`config.mk`:
```
export PLATFORM = asap7
export DESIGN_NAME = instruction_fetch_pf_flat
export DESIGN_NICKNAME = d
export VERILOG_FILES = /design/src/rtl/instruction_fetch_pf_pkg.sv /design/src/rtl/instruction_fetch_pf_if.sv /design/src/rtl/instruction_fetch_pf_fifo.sv /design/src/rtl/instruction_fetch_pf.sv /design/src/flat_wrapper.sv
export SDC_FILE = /design/constraint.sdc
export NUM_CORES = 1
export LEC_CHECK = 0
export BUFFER_PORTS_ARGS = -buffer_cell BUFx2_ASAP7_75t_R
export CAP_MARGIN = 20
export CORE_MARGIN = 1.5
export CORE_UTILIZATION = 45
export CORNER = BC
export CTS_CLUSTER_DIAMETER = 5
export CTS_CLUSTER_SIZE = 8
export DETAILED_ROUTE_END_ITERATION = 12
export GPL_TIMING_DRIVEN = 0
export HOLD_SLACK_MARGIN = 2.0
export PLACE_DENSITY_LB_ADDON = 0.15
export SLEW_MARGIN = 25
export SYNTH_ARGS = -nofsm -noshare
export SYNTH_HDL_FRONTEND = slang
export SYNTH_HIERARCHICAL = 1
export SYNTH_MINIMUM_KEEP_SIZE = 0
export SYNTH_SLANG_ARGS = --single-unit
```
`constraint.sdc`:
```
# times in ps, capacitances in fF
create_clock -name Clk -period 240 [get_ports Clk]
set_clock_uncertainty 5 [all_clocks]
set_input_delay 12 -clock Clk [delete_from_list [all_inputs] [get_ports Clk]]
set_output_delay 12 -clock Clk [all_outputs]
set_load 2 [all_outputs]
```
`src/rtl/instruction_fetch_pf_pkg.sv`:
```
// instruction_fetch_pf_pkg
//  Shared constants for the instruction fetch unit: FSM state encodings and
//  the default sequential PC increment.
package instruction_fetch_pf_pkg;

  localparam logic [1:0] ST_IDLE    = 2'd0;  // no read outstanding
  localparam logic [1:0] ST_BUSY    = 2'd1;  // read outstanding, result wanted
  localparam logic [1:0] ST_DISCARD = 2'd2;  // read outstanding, result stale

  localparam int unsigned PC_STEP_DEFAULT = 4;

endpackage

```
`src/rtl/instruction_fetch_pf_if.sv`:
```
// instruction_fetch_pf_if
//  Bundles the fetch unit's redirect input, instruction-memory req/ack bus and
//  decode-side valid/ready bus.
//  master : fetch unit (drives Mem_req/Mem_addr and the Instr_* outputs)
//  slave  : environment (memory, decode and branch redirect source)
interface instruction_fetch_pf_if #(
  parameter int unsigned DATA_W = 32,
  parameter int unsigned ADDR_W = 32
);
  logic              Redirect;
  logic [ADDR_W-1:0] Redirect_Addr;
  logic              Mem_req;
  logic [ADDR_W-1:0] Mem_addr;
  logic              Mem_ack;
  logic [DATA_W-1:0] Mem_rdata;
  logic              Instr_valid;
  logic              Instr_ready;
  logic [DATA_W-1:0] Instr;
  logic [ADDR_W-1:0] Instr_PC;

  modport master (
    input  Redirect, Redirect_Addr, Mem_ack, Mem_rdata, Instr_ready,
    output Mem_req, Mem_addr, Instr_valid, Instr, Instr_PC
  );

  modport slave (
    output Redirect, Redirect_Addr, Mem_ack, Mem_rdata, Instr_ready,
    input  Mem_req, Mem_addr, Instr_valid, Instr, Instr_PC
  );
endinterface

```
`src/rtl/instruction_fetch_pf_fifo.sv`:
```
// instruction_fetch_pf_fifo
//  Synchronous prefetch FIFO holding {PC, instr} pairs.
//  i_clk/i_rst : clock, synchronous active-high reset
//  i_push/i_data : write an entry (caller guarantees room)
//  i_pop   : remove the head (ignored when empty)
//  i_flush : empty the FIFO; wins over push and pop
//  o_head  : head entry, read straight from the storage registers
//  o_count : number of valid entries
module instruction_fetch_pf_fifo #(
  parameter int unsigned WIDTH = 64,
  parameter int unsigned DEPTH = 4
) (
  input  logic                     i_clk,
  input  logic                     i_rst,
  input  logic                     i_push,
  input  logic                     i_pop,
  input  logic                     i_flush,
  input  logic [WIDTH-1:0]         i_data,
  output logic [WIDTH-1:0]         o_head,
  output logic [$clog2(DEPTH):0]   o_count
);
  localparam int unsigned PTR_W = $clog2(DEPTH);

  logic [WIDTH-1:0] r_mem [DEPTH];
  logic [PTR_W-1:0] r_wr_ptr;
  logic [PTR_W-1:0] r_rd_ptr;
  logic [PTR_W:0]   r_count;
  logic             w_push;
  logic             w_pop;

  assign w_push = i_push & ~i_flush;
  assign w_pop  = i_pop & ~i_flush & (r_count != '0);

  always_ff @(posedge i_clk) begin
    if (i_rst) begin
      for (int unsigned i = 0; i < DEPTH; i++) r_mem[i] <= '0;
      r_wr_ptr <= '0;
      r_rd_ptr <= '0;
      r_count  <= '0;
    end else if (i_flush) begin
      r_wr_ptr <= '0;
      r_rd_ptr <= '0;
      r_count  <= '0;
    end else begin
      if (w_push) begin
        r_mem[r_wr_ptr] <= i_data;
        r_wr_ptr        <= r_wr_ptr + 1'b1;
      end
      if (w_pop) r_rd_ptr <= r_rd_ptr + 1'b1;
      case ({w_push, w_pop})
        2'b10:   r_count <= r_count + 1'b1;
        2'b01:   r_count <= r_count - 1'b1;
        default: r_count <= r_count;
      endcase
    end
  end

  assign o_head  = r_mem[r_rd_ptr];
  assign o_count = r_count;

endmodule

```
`src/rtl/instruction_fetch_pf.sv`:
```
// instruction_fetch_pf
//  Instruction fetch unit with prefetch buffer. Owns the fetch PC, reads
//  instruction memory over req/ack, queues {PC, instr} pairs and hands them to
//  decode over valid/ready. Redirect flushes the queue and restarts fetch; a
//  read already in flight when the redirect arrives is completed and dropped.
//  Clk   : rising-edge clock
//  Reset : synchronous, active-high
//  bus   : instruction_fetch_pf_if master (Redirect, Mem_*, Instr_*)
module instruction_fetch_pf
  import instruction_fetch_pf_pkg::*;
#(
  parameter int unsigned       DATA_W     = 32,
  parameter int unsigned       ADDR_W     = 32,
  parameter int unsigned       FIFO_DEPTH = 4,
  parameter logic [ADDR_W-1:0] RESET_PC   = '0,
  parameter int unsigned       PC_STEP    = PC_STEP_DEFAULT
) (
  input logic                    Clk,
  input logic                    Reset,
  instruction_fetch_pf_if.master bus
);
  localparam int unsigned CNT_W = $clog2(FIFO_DEPTH) + 1;

  logic [1:0]               r_state;
  logic [ADDR_W-1:0]        r_fetch_pc;
  logic                     r_mem_req;
  logic [ADDR_W-1:0]        r_mem_addr;

  logic [CNT_W-1:0]         w_count;
  logic [CNT_W-1:0]         w_count_after;
  logic [ADDR_W+DATA_W-1:0] w_head;
  logic                     w_ack;
  logic                     w_push;
  logic                     w_pop;
  logic                     w_valid;
  logic                     w_credit_now;
  logic                     w_credit_after;
  logic [ADDR_W-1:0]        w_redir_pc;
  logic [ADDR_W-1:0]        w_next_pc;

  // An ack only means something while a request is up.
  assign w_ack      = bus.Mem_ack & r_mem_req;
  assign w_redir_pc = bus.Redirect_Addr & ~ADDR_W'(3);
  assign w_next_pc  = r_fetch_pc + ADDR_W'(PC_STEP);

  assign w_valid = (w_count != '0);
  assign w_pop   = w_valid & bus.Instr_ready;
  assign w_push  = (r_state == ST_BUSY) & w_ack & ~bus.Redirect;

  // Occupancy once this cycle's push/pop land; a new read may be issued only
  // if its result is guaranteed a slot.
  assign w_count_after  = w_count + CNT_W'(w_push) - CNT_W'(w_pop);
  assign w_credit_now   = (w_count < CNT_W'(FIFO_DEPTH));
  assign w_credit_after = (w_count_after < CNT_W'(FIFO_DEPTH));

  // r_fetch_pc tracks the outstanding read's address in BUSY, and the next
  // address to issue in IDLE/DISCARD.
  always_ff @(posedge Clk) begin
    if (Reset) begin
      r_state    <= ST_IDLE;
      r_fetch_pc <= RESET_PC;
      r_mem_req  <= 1'b0;
      r_mem_addr <= '0;
    end else begin
      case (r_state)
        ST_IDLE: begin
          if (bus.Redirect) begin
            r_fetch_pc <= w_redir_pc;
            r_mem_req  <= 1'b1;
            r_mem_addr <= w_redir_pc;
            r_state    <= ST_BUSY;
          end else if (w_credit_now) begin
            r_mem_req  <= 1'b1;
            r_mem_addr <= r_fetch_pc;
            r_state    <= ST_BUSY;
          end
        end
        ST_BUSY: begin
          if (bus.Redirect) begin
            r_fetch_pc <= w_redir_pc;
            if (w_ack) r_mem_addr <= w_redir_pc;
            else       r_state    <= ST_DISCARD;
          end else if (w_ack) begin
            r_fetch_pc <= w_next_pc;
            if (w_credit_after) begin
              r_mem_addr <= w_next_pc;
            end else begin
              r_mem_req <= 1'b0;
              r_state   <= ST_IDLE;
            end
          end
        end
        ST_DISCARD: begin
          if (bus.Redirect) r_fetch_pc <= w_redir_pc;
          // FIFO is empty here (flushed on entry), so reissuing needs no credit check.
          if (w_ack) begin
            r_mem_addr <= bus.Redirect ? w_redir_pc : r_fetch_pc;
            r_state    <= ST_BUSY;
          end
        end
        default: begin
          r_mem_req <= 1'b0;
          r_state   <= ST_IDLE;
        end
      endcase
    end
  end

  instruction_fetch_pf_fifo #(
    .WIDTH (ADDR_W + DATA_W),
    .DEPTH (FIFO_DEPTH)
  ) u_fifo (
    .i_clk   (Clk),
    .i_rst   (Reset),
    .i_push  (w_push),
    .i_pop   (w_pop),
    .i_flush (bus.Redirect),
    .i_data  ({r_mem_addr, bus.Mem_rdata}),
    .o_head  (w_head),
    .o_count (w_count)
  );

  assign bus.Mem_req     = r_mem_req;
  assign bus.Mem_addr    = r_mem_addr;
  assign bus.Instr_valid = w_valid;
  assign bus.Instr_PC    = w_head[ADDR_W+DATA_W-1:DATA_W];
  assign bus.Instr       = w_head[DATA_W-1:0];

endmodule
```
`src/flat_wrapper.sv`:
```
// flat-port wrapper written by rule: the top's interface ports become plain ports
module instruction_fetch_pf_flat import instruction_fetch_pf_pkg::*;
#(
  parameter int unsigned       DATA_W     = 32,
  parameter int unsigned       ADDR_W     = 32,
  parameter int unsigned       FIFO_DEPTH = 4,
  parameter logic [ADDR_W-1:0] RESET_PC   = '0,
  parameter int unsigned       PC_STEP    = PC_STEP_DEFAULT
)
  (Clk, Reset, bus_Redirect, bus_Redirect_Addr, bus_Mem_ack, bus_Mem_rdata, bus_Instr_ready, bus_Mem_req, bus_Mem_addr, bus_Instr_valid, bus_Instr, bus_Instr_PC);
  instruction_fetch_pf_if #(.DATA_W(DATA_W), .ADDR_W(ADDR_W)) bus_i ();
  input logic Clk;
  input logic Reset;
  input wire logic [$bits(bus_i.Redirect)-1:0] bus_Redirect;
  input wire logic [$bits(bus_i.Redirect_Addr)-1:0] bus_Redirect_Addr;
  input wire logic [$bits(bus_i.Mem_ack)-1:0] bus_Mem_ack;
  input wire logic [$bits(bus_i.Mem_rdata)-1:0] bus_Mem_rdata;
  input wire logic [$bits(bus_i.Instr_ready)-1:0] bus_Instr_ready;
  output wire logic [$bits(bus_i.Mem_req)-1:0] bus_Mem_req;
  output wire logic [$bits(bus_i.Mem_addr)-1:0] bus_Mem_addr;
  output wire logic [$bits(bus_i.Instr_valid)-1:0] bus_Instr_valid;
  output wire logic [$bits(bus_i.Instr)-1:0] bus_Instr;
  output wire logic [$bits(bus_i.Instr_PC)-1:0] bus_Instr_PC;
  assign bus_i.Redirect = bus_Redirect;
  assign bus_i.Redirect_Addr = bus_Redirect_Addr;
  assign bus_i.Mem_ack = bus_Mem_ack;
  assign bus_i.Mem_rdata = bus_Mem_rdata;
  assign bus_i.Instr_ready = bus_Instr_ready;
  assign bus_Mem_req = bus_i.Mem_req;
  assign bus_Mem_addr = bus_i.Mem_addr;
  assign bus_Instr_valid = bus_i.Instr_valid;
  assign bus_Instr = bus_i.Instr;
  assign bus_Instr_PC = bus_i.Instr_PC;
  instruction_fetch_pf #(.DATA_W(DATA_W), .ADDR_W(ADDR_W), .FIFO_DEPTH(FIFO_DEPTH), .RESET_PC(RESET_PC), .PC_STEP(PC_STEP)) u_core (.Clk(Clk), .Reset(Reset), .bus(bus_i));
endmodule
```
---- After elaboration in Yosys (flattened, before gate mapping) ----
Memory sizes are Yosys's and may differ from the RTL's. A register that Yosys moved wholly into a read port is not among the register bits.
Cells that the tools add are included.
W data, S select, Z words.
storage, ports and cells
  bits in registers ....................... 74
  RAM bits ................................ 256
  bits of input ports ..................... 69
  output and inout bits ................... 98
  word-level logic and storage cells ...... 89
  memories kept ........................... 1
cells by class
  $add $sub $neg .......................... 7
  magnitude comparators ................... 2
  equality and inequality tests ........... 13
  muxes and demuxes ....................... 38
  bitwise gates (word level) .............. 9
  reduce and logical (&&, ||, !) cells .... 12
memory list
  memory               words  width  rd ports  clocked after memory_dff  wr ports  line                             source
  u_core.u_fifo.r_mem  4      64     1         1                         4         instruction_fetch_pf_fifo.sv:24  logic [WIDTH-1:0] r_mem [DEPTH];
operators with widths
  kind                     number
  $mux W32                 10
  $pmux W32 S3             1
  $mux W64                 1
  $pmux W32 S2             1
  $reduce_or A64 Y1        1
  $add A32 B3 Y32 const B  1
  $mux W2                  10
  $reduce_and A5 Y1        3
  $mux W1                  12
  $ne A3 B2 Y1 const B     3
  $and A1 B1 Y1            7
  $lt A3 B3 Y1 const B     2
  $ne A3 B3 Y1 const B     2
  $pmux W2 S3              1
  $pmux W3 S2              1
  $reduce_bool A3 Y1       2
  $add A2 B1 Y2 const B    2
  $eq A2 B1 Y1 const B     2
  $eq A2 B2 Y1 const B     2
  $ne A2 B1 Y1 const B     2
  $ne A2 B2 Y1 const B     2
  $reduce_bool A2 Y1       2
  $reduce_or A2 Y1         2
  $add A3 B1 Y3            1
  other kinds (7)          8

---- Logic depth before layout (Yosys ltp) ----
Gate-level depths: netlist (run 1).
  depth in word-level cells ............... 10
  depth in mapped cells ................... 9
  mapped depth without buffers ............ 7

---- Hierarchy ----
The synthesis (run 1) kept the hierarchy.
modules (own cells, without submodules)
  module                     instances  cells an instance  area each (µm²)  sequential area each (µm²)
  instruction_fetch_pf_fifo  1          1370               180.923          77.274
  instruction_fetch_pf       1          476                61.703           19.537

---- Worst setup path after synthesis (run 1) ----
OpenSTA, ideal clock, no wires.
  path type ............................... register -> register
  from .................................... register u_core.r_state[0]
  to ...................................... memory u_core.u_fifo.r_mem[2][59]
  arrival ................................. 226.4 ps
  data required time ...................... 219.9 ps
  slack ................................... -6.5 ps
  cell stages (with the launch flop) ...... 10
  path buffers ............................ 3
  period minus slack after synthesis ...... 246.5 ps
  cell sequence ........................... DFFHQNx1 -> INVx2 -> AND5x2 -> BUFx4f -> INVx1 -> OR4x1 -> BUFx6f -> BUFx6f -> OAI21x1 -> OA21x2
RTL lines
  element                 line                             source
  from (decl)             instruction_fetch_pf.sv:24       logic [1:0] r_state;
  from (signal assigned)  instruction_fetch_pf.sv:60       r_state <= ST_IDLE;
  from (signal assigned)  instruction_fetch_pf.sv:71       r_state <= ST_BUSY;
  from (signal assigned)  instruction_fetch_pf.sv:75       r_state <= ST_BUSY;
  to (decl)               instruction_fetch_pf_fifo.sv:24

==> results of run 1 <==
-- critical path, cell delays in order (launching register included) --
cell,delay (ps)
DFFHQNx1,38
BUFx6f,20
BUFx12f,16
BUFx4f,26
OA211x2,25
AO21x1,17
BUFx3,14
-- how the worst max path moves through the flow --
stage	startpoint	to	slack (ps)	depth (start not counted)
CTS	register	bus_Instr[31]	-20	7
floorplan	u_core/r_state[0]$_SDFFE_PP0P_	u_core/u_fifo/r_mem[2][59]$_SDFFCE_PN0P_	1	9
global route	register	bus_Instr_PC[3]	-28	7
global placement	u_core/r_state[0]$_SDFFE_PP0P_	u_core/u_fifo/r_mem[2][44]$_SDFFCE_PN0P_	-31	9
finish	register	bus_Instr[23]	-24	6
detailed placement	u_core/r_state[0]$_SDFFE_PP0P_	u_core/u_fifo/r_mem[0][27]$_SDFFCE_PN0P_	-33	9
-- per-stage QoR --
step	hold WS, ps	setup TNS, ps	power (uW)
after global placement	28.1	-6278	2870
after global routing	3.41	-2490	6610
after floorplan	12.6	0	2720
after CTS	2.23	-1125	6450
final	6.45	-1489	6480
after detailed placement	28.3	-6531	2870
-- flip-flops by register name, summed over array words and instances (netlist names), named ones only --
signal / cells
u_core/u_fifo/o_count: 3
u_core/r_fetch_pc: 32
u_core/u_fifo/r_mem: 256
u_core/bus.Mem_addr: 32
u_core/r_state: 2
u_core/u_fifo/r_wr_ptr: 2
u_core/u_fifo/r_rd_ptr: 2
u_core/bus.Mem_req: 1
-- final cells by class --
type | count | area (um^2)
clock buffers | 79 | 20.6
inverters | 186 | 8.38
flip-flops and latches | 332 | 96.9
repair buffers | 537 | 46.1
clock inverters | 6 | 0.875
well taps | 170 | 4.96
multi-input cells | 1167 | 123
plain buffers | 161 | 20.9
fillers | 2708 | 210
-- repair_timing --
item                                    4_1_cts  5_1_grt
endpoints found under the hold margin       238        3
hold buffers                                292        2
resized for setup                           148      149
setup buffers                                16       35
pin swaps                                     7       35
cloned                                       12       21
endpoints found under the setup margin      358      278
-- power by group through the flow --
stage	clock network, uW	registers (uW)	logic (uW)
final	3490	2250	739
after global routing	3590	2250	767
after CTS	3500	2250	701
after detailed placement	0	2300	571
after floorplan	0	2290	423
after global placement	0	2300	569
-- cell usage after synthesis (5+ instances only) --
cell	n
AO32x1	30
AOI21x1	12
NOR2x1	72
DFFHQNx1	332
BUFx12f	10
OR2x2	10
OAI21x1	203
AND5x1	5
XNOR2x2	20
BUFx2	109
BUFx3	21
XOR2x2	7
INVx1	182
OR5x1	7
OR3x1	28
NAND2x1	98
OA21x2	234
BUFx6f	13
AOI211x1	40
AO21x1	197
OR4x1	20
OA211x2	83
BUFx4f	8
AND2x2	28
AND3x1	53
-- metal layers --
| layer | share of wire | vias to the layer above | global-route usage | wire length (um) |
|---|---|---|---|---|
| M1 | - | 7580 | - | - |
| M2 | 0.38 | 10745 | 0.248 | 2540 |
| M3 | 0.51 | 1015 | 0.230 | 3380 |
| M4 | 0.077 | 198 | 0.0240 | 507 |
| M5 | 0.027 | 0 | 0.0242 | 181 |
| M6 | 0 | 0 | 0 | 0 |
| M7 | 0 | - | 0 | 0 |
-- logic make-up after synthesis --
| logic type | Yosys count |
|---|---|
| XOR/XNOR | 27 |
| AO/OA/AOI/OAI | 805 |
| AND/OR/NAND/NOR | 334 |
| flip-flops | 332 |
| buffers and inverters | 348 |
==> impl_metrics.toml, run 1 <==
[worst_setup_path]
path_max_fanout = 13
r2r_slack_ps = -11
regToRegStartpoint = "u_core/r_state[0]$_SDFFE_PP0P_"
crit_type = "register to primary output"
startpoint_type = "register"
endpoint_kind = "primary output"
arrival_ps = 247
r2r_end = "u_core/u_fifo/r_mem[2][61]$_SDFFCE_PN0P_"
cp.required_ps = 223
reg2reg_depth = 11

[logic_synthesis]
synth_flop_cell = "DFFHQNx1"
synth-seq-cells = 332
synth_compound_area_frac = 0.360
ys_types = 41
netlist_top_cells_area = "DFFHQNx1, OA21x2, OAI21x1"
synth_simple_gate_area_frac = 0.126
async_flop_share = 0
synthXorXnorAreaFrac = 0.0178
yosys_warnings = 34
synth_nets = 1915
ys_seq_area_frac = 0.399
syn_inst = 1846
syn_area_per_cell_um2 = 0.131
synth_comb_area_leader = "compound AO/OA/AOI/OAI gates"
synthAdderAreaFrac = 0
yosysTopAreaCellShare = 0.399
syn_area_um2 = 243
yosysTopAreaCell = "DFFHQNx1"

[grt]
grt_overflow = 0
grtUsageTotal = 0.109
grt_pass1_vias = 17617
grt_start_max_net_pins = 15
grt_pass1_wl_mm = 9.70

[timing]
setup_slack_ps = -24.0
period_needed_ps = 264
drv_slew = 0
rsz0062_at_grt = "true"
fin_crit_sh = 1.10
setup_viol = 147
clock.fmax_ghz = 3.79
tightest_slew_ps = 50.8
hold_viol = 0
slew-limit-headroom = 0.841

[clock_tree]
cts.clk_slew.worst_paths_ps = 8
htreeDepth = 2
cts_max_path_buffers = 3
cts_root_buffer = "BUFx8"
clock_latency_ps = 77
numCtsBuffers = 55
cts_tree = "done"
cts_sinks = 332

[run]
max_cap_viol_count = 0

[drt]
wl_mm = 6.61
drt_first_pass_iters = 6
num_vias = 19538
drt-vias-per-instance = 7.41
drc = 0
drt-initial-drc-count = 341
wl_per_cell_um = 2.51
ant_nets = 0

[pwr]
power.switching_uw = 1510
power_density_mw_per_mm2 = 20100
pwr-share-clk = 0.538
combPwrFrac = 0.114
ir_worst_vdd_mv = 8.84
p_leak_uw = 0.257
power.share.switching = 0.233
p_seq_frac = 0.347
internal-power_uw = 4970

[min_path]
min_path_cells = 8
hp-start = "bus_Redirect_Addr[26]"
worst_hold_path_type = "primary input to register"
whs_endpoint = "u_core/r_fetch_pc[26]$_SDFFE_PP0P_"

[die]
initial_utilization = 0.456
die_h_um = 26.2
dieWidth_um = 26.2
fp-row-count = 85
dieArea_um2 = 687
core_area_um2 = 532
ioPinCount = 167

[layout]
nets = 2509
fin_util = 0.605
design_area_um2 = 322
final_common_cell = "BUFx2"
finalNonFillerCells = 2638
syn2layout_area_growth_pct = 32.7
layout-drive-gt1-share = 0.487
antenna_cells = 0
final_cell_mix = "BUFx2, DFFHQNx1, OA21x2"

[placement]
dp_slack_ps = -32.8
place_area_um2 = 259
dpl.hpwl_mm = 4.44
dp.cells = 2179
portBuffers = 163
place_congestion = 0.570

[status]
violations = "negative setup slack"
status = "finished, violations left"
Power figures use the tool's default switching activity.
==> run 2, diff against run 1 <==
--- a/config.mk
+++ b/config.mk
@@ -7,7 +7,6 @@
 export LEC_CHECK = 0
 export BUFFER_PORTS_ARGS = -buffer_cell BUFx2_ASAP7_75t_R
 export CAP_MARGIN = 20
-export CORE_MARGIN = 1.5
 export CORE_UTILIZATION = 45
 export CORNER = BC
 export CTS_CLUSTER_DIAMETER = 5
@@ -16,7 +15,7 @@
 export GPL_TIMING_DRIVEN = 0
 export HOLD_SLACK_MARGIN = 2.0
 export PLACE_DENSITY_LB_ADDON = 0.15
-export SLEW_MARGIN = 25
+export SLEW_MARGIN = 20
 export SYNTH_ARGS = -nofsm -noshare
 export SYNTH_HDL_FRONTEND = slang
 export SYNTH_HIERARCHICAL = 1
==> run 2 against run 1 <==
The flow still finishes with violations (negative setup slack). Power up 0.66%. Combinational power decreased by 3.0%. Sequential cell count stayed put. Critical path type unchanged. Critical endpoint is now bus_Instr[9]. Largest cell class unchanged.
==> impl_metrics.toml, run 2 (synthesized netlist as in run 1, its figures left out) <==
[layout]
nets = 2481
design_area_um2 = 314
layout-drive-gt1-share = 0.479
largest_reg_flops = 256
finalNonFillerCells = 2611
syn2layout_area_growth_pct = 29.4
final_cell_mix = "BUFx2, DFFHQNx1, OA21x2"
regMostFlops = "u_core/u_fifo/r_mem"
final_common_cell = "BUFx2"
antenna_cells = 0

[worst_setup_path]
arrival_ps = 241
max_stage_delay_ps = 40
critical-path-top-delay-family = "buffers and inverters"
worst_path_max_delay_cell = "DFFHQNx1"
startpoint_type = "register"
reg2reg_depth = 10
cp.required_ps = 223
r2r_end = "u_core/bus.Mem_addr[1]$_SDFFE_PP0P_"
crit_chain = "BUFx6f -> BUFx6f -> BUFx12f -> NAND2x1 -> OA211x2 -> AO21x1 -> BUFx2"
path_max_fanout = 10
regToRegStartpoint = "u_core/r_state[0]$_SDFFE_PP0P_"
r2r_slack_ps = -5
cp_common_cell = "BUFx6f"
path_buf_inv = 4
crit_type = "register to primary output"
endpoint_kind = "primary output"

[drt]
wl_mm = 6.27
ant_nets = 0
wl_per_cell_um = 2.40
drt-vias-per-instance = 7.35
num_vias = 19198
drt_first_pass_iters = 5
drt-initial-drc-count = 343
drc = 0

[clock_tree]
cts_sinks = 332
cts_max_path_buffers = 3
htreeDepth = 2
clock_latency_ps = 76
cts_root_buffer = "BUFx8"
cts.clk_slew.worst_paths_ps = 8
numCtsBuffers = 55
cts_tree = "done"

[timing]
slew-limit-headroom = 0.839
clock.fmax_ghz = 3.88
setup_slack_ps = -17.6
drv_slew = 0
rsz0062_at_grt = "true"
fin_crit_sh = 1.07
finalSetupTns_ps = -966
tightest_slew_ps = 51.4
setup_viol = 82
period_needed_ps = 258
hold_viol = 0

[pwr]
ir_worst_vdd_mv = 8.37
p_leak_uw = 0.240
total_power_uw = 6520
power_density_mw_per_mm2 = 20800

[placement]
dpl.hpwl_mm = 4.35
portBuffers = 163
place_area_um2 = 259
place_congestion = 0.567
dp.cells = 2179

[die]
fp-row-count = 85
dieArea_um2 = 636
ioPinCount = 167
core_area_um2 = 532
initial_utilization = 0.456
dieWidth_um = 25.2
die_h_um = 25.2

[grt]
grt_start_max_net_pins = 14
grtUsageTotal = 0.115
grt_overflow = 0
grt_pass1_vias = 17572
grt_pass1_wl_mm = 9.44

[status]
violations = "negative setup slack"
status = "finished, violations left"

[min_path]
min_path_cells = 6
whs_endpoint = "u_core/bus.Mem_addr[9]$_SDFFE_PP0P_"
hp-start = "Reset"
worst_hold_path_type = "primary input to register"

[run]
max_cap_viol_count = 0
## run 2: area by class of cell
cell class                 instances  area (um^2)
inverter                         186         8.34
timing repair buffer             511         40.1
clock inverter                     3        0.248
buffer                           160         18.9
fill                            2713          218
multi-input combinational       1166          123
sequential                       332         96.9
clock buffer                      83         21.6
tap                              170         4.96
## run 2: metal layers
| metal | up-vias | GRT usage | wire, um |
|---|---|---|---|
| M2 | 10541 | 0.265 | 2460 |
| M4 | 176 | 0.0263 | 501 |
| M5 | 2 | 0.0236 | 152 |
| M1 | 7524 | - | - |
| M6 | 0 | 0 | 0 |
| M3 | 955 | 0.242 | 3160 |
| M7 | - | 0 | 0 |
## run 2: worst reg2reg max path: stages (launching register included)
cell and delay, ps:
DFFHQNx2 44, INVx2 10, BUFx3 14, BUFx6f 12
AND3x4 22, AOI221x1 14, OR5x2 46, BUFx3 17
BUFx6f 15, AO21x1 21, AOI21x1 8
## run 2: metrics by stage
step | hold slack (ps) | setup WS [ps] | util
finish | 6.19 | -17.6 | 0.591
CTS | 2.26 | -20.0 | 0.580
floorplan | 12.6 | 1.45 | -
detailed placement | 28.4 | -30.3 | 0.488
global placement | 28.2 | -30.9 | 0.488
global route | 3.38 | -24.5 | 0.591
## run 2: worst max path at each step
stage                              startpoint                                  endpoint  slack (ps)  cells past startpoint
6_report                             register                              bus_Instr[9]         -18                      7
5_1_grt                              register                             bus_Instr[28]         -24                      7
4_1_cts                              register                              bus_Instr[6]         -20                      7
3_5_place_dp   u_core/r_state[0]$_SDFFE_PP0P_  u_core/u_fifo/r_mem[2][27]$_SDFFCE_PN0P_         -30                      9
3_3_place_gp   u_core/r_state[0]$_SDFFE_PP0P_  u_core/u_fifo/r_mem[2][28]$_SDFFCE_PN0P_         -31                      9
2_1_floorplan  u_core/r_state[0]$_SDFFE_PP0P_  u_core/u_fifo/r_mem[2][59]$_SDFFCE_PN0P_           1                      9
## run 2: where the power goes
| group | internal [uW] | leakage, uW | total (uW) | switching, uW |
|---|---|---|---|---|
| combinational | 350 | 0.163 | 717 | 367 |
| sequential | 2200 | 0.0547 | 2250 | 51.3 |
| clock | 2510 | 0.0215 | 3550 | 1050 |
| total | 5060 | 0.240 | 6520 | 1460 |
## run 2: repair_timing
action                                 4_1_cts  5_1_grt
cloned                                       8        7
hold buffers                               287        1
pin swaps                                   11       24
gates resized for setup                    126       62
endpoints found under the hold margin      238        1
setup buffers                               17       30
setup endpoints to repair                  358      218
==> run 3, diff against run 2 <==
--- a/config.mk
+++ b/config.mk
@@ -5,13 +5,13 @@
 export SDC_FILE = /design/constraint.sdc
 export NUM_CORES = 1
 export LEC_CHECK = 0
-export BUFFER_PORTS_ARGS = -buffer_cell BUFx2_ASAP7_75t_R
 export CAP_MARGIN = 20
 export CORE_UTILIZATION = 45
 export CORNER = BC
 export CTS_CLUSTER_DIAMETER = 5
 export CTS_CLUSTER_SIZE = 8
 export DETAILED_ROUTE_END_ITERATION = 12
+export DONT_BUFFER_PORTS = 1
 export GPL_TIMING_DRIVEN = 0
 export HOLD_SLACK_MARGIN = 2.0
 export PLACE_DENSITY_LB_ADDON = 0.15
==> run 3 against run 2 <==
Via count down 1.5%. The run still ends with negative setup slack unresolved. Final area fell by 0.98%. Sequential share of layout area rose by 0.31 points. Hold slack lost 0.78 ps. Die area unchanged. Critical path depth grew 3.
==> impl_metrics.toml, run 3 (synthesized netlist as in run 1, its figures left out) <==
[worst_setup_path]
path_max_fanout = 10
worst_path_max_delay_cell = "DFFHQNx2"
crit_type = "register to register"
crit_chain = "INVx2 -> AND5x2 -> BUFx6f -> INVx6 -> OR4x2 -> BUFx6f -> BUFx12f -> BUFx12f -> OAI21x1 -> OA21x2"
r2r_slack_ps = -13
startpoint_type = "register"
path_buf_inv = 6
arrival_ps = 314
max_stage_delay_ps = 45
cp.required_ps = 301
endpoint_kind = "register"
critical-path-top-delay-family = "buffers and inverters"

[clock_tree]
cts.clk_slew.worst_paths_ps = 8
cts_tree = "done"
cts_sinks = 332
numCtsBuffers = 57
clock_latency_ps = 78
cts_max_path_buffers = 3
cts_root_buffer = "BUFx8"
htreeDepth = 2

[drt]
wl_m2_mm = 2.55
wl_mm = 6.57
num_vias = 18907
drt-initial-drc-count = 383
drt-vias-per-instance = 7.46
drt_first_pass_iters = 4
ant_nets = 0
dr_wl_m4_um = 534
wl_per_cell_um = 2.59
drc = 0
dr_wl_m3_mm = 3.30

[layout]
final_cell_mix = "BUFx2, DFFHQNx1, OA21x2"
final_common_cell = "BUFx2"
fin_util = 0.585
nets = 2400
regMostFlops = "u_core/u_fifo/r_mem"
layout-drive-gt1-share = 0.471
syn2layout_area_growth_pct = 28.1
antenna_cells = 0
largest_reg_flops = 256

[placement]
dpl.hpwl_mm = 4.37
place_congestion = 0.578
portBuffers = 0

[timing]
slew-limit-headroom = 0.838
hold_viol = 0
setup_viol = 146
holdWs_ps = 5.41
clock.fmax_ghz = 3.95
drv_slew = 0
fin_crit_sh = 1.06
tightest_slew_ps = 51.8
setup_slack_ps = -13.3
rsz0062_at_grt = "true"
period_needed_ps = 253

[die]
ioPinCount = 167
core_area_um2 = 532
initial_utilization = 0.456
fp-row-count = 85
dieWidth_um = 25.2
die_h_um = 25.2
dieArea_um2 = 636

[grt]
grtUsageTotal = 0.119
grt_pass1_wl_mm = 9.64
grt_start_max_net_pins = 16
grt_overflow = 0
grt_pass1_vias = 17242

[run]
max_cap_viol_count = 0

[pwr]
p_leak_uw = 0.239
ir_worst_vdd_mv = 9.36
power_density_mw_per_mm2 = 21400

[status]
violations = "negative setup slack"
status = "finished, violations left"

[min_path]
worst_hold_path_type = "primary input to register"
-- run 3: area by class of cell --
type                       count  area (um^2)
timing repair buffer         427         34.6
buffer                       161         19.6
multi-input combinational   1166          123
inverter                     186         8.35
clock inverter                 8         1.22
fill                        2612          221
tap                          170         4.96
clock buffer                  83         21.9
sequential                   332         96.9
-- run 3: routing by layer --
metal	vias up	GRT usage	part of all wire
M5	0	0.0272	0.030
M4	193	0.0291	0.081
M1	7365	-	-
M2	10330	0.270	0.39
M3	1019	0.250	0.50
M7	-	0	0
M6	0	0	0
-- run 3: report_power, final --
part	internal (uW)	switching, uW	leakage, uW	total [uW]
Combinational	321	362	0.162	683
Sequential	2200	51.3	0.0547	2250
Clock	2600	1130	0.0225	3730
Total	5120	1540	0.239	6660
-- run 3: final timing paths --
| path | startpoint | to | cells past startpoint |
|---|---|---|---|
| max | u_core/r_state[0]$_SDFFE_PP0P_ | u_core/u_fifo/r_mem[0][62]$_SDFFCE_PN0P_ | 10 |
| min | bus_Redirect_Addr[12] | u_core/r_fetch_pc[12]$_SDFFE_PP0P_ | 8 |
| max reg2reg | u_core/r_state[0]$_SDFFE_PP0P_ | u_core/u_fifo/r_mem[0][62]$_SDFFCE_PN0P_ | 10 |
| min reg2reg | u_core/r_fetch_pc[1]$_SDFFE_PP0P_ | u_core/r_fetch_pc[1]$_SDFFE_PP0P_ | 1 |
-- run 3: timing repair --
item / CTS / global route
gates resized for setup: 102 / 119
hold endpoints to repair: 238 / 1
hold buffers: 367 / 1
pin swaps: 10 / 18
setup endpoints to repair: 358 / 232
gates cloned: 5 / 21
setup buffers: 14 / 20
-- run 3: per-stage QoR --
| step | power [uW] | TNS, ps | std cells | instance area, um^2 | setup slack [ps] |
|---|---|---|---|---|---|
| after detailed placement | 2800 | -6098 | 2016 | 248 | -29.0 |
| final | 6660 | -818 | 2533 | 311 | -13.3 |
| after floorplan | 2720 | 0 | 1846 | 243 | 1.45 |
| after global placement | 2790 | -6248 | 2016 | 248 | -30.0 |
| after global routing | 6800 | -1675 | 2533 | 311 | -17.4 |
| after CTS | 6650 | -437 | 2493 | 302 | -9.02 |
-- run 3: tightest hold or removal path, delay by kind of cell --
family / cells / cell delay, ps
AO/OA/AOI/OAI: 2 / 22
AND/OR/NAND/NOR: 1 / 6
buffers and inverters: 5 / 58
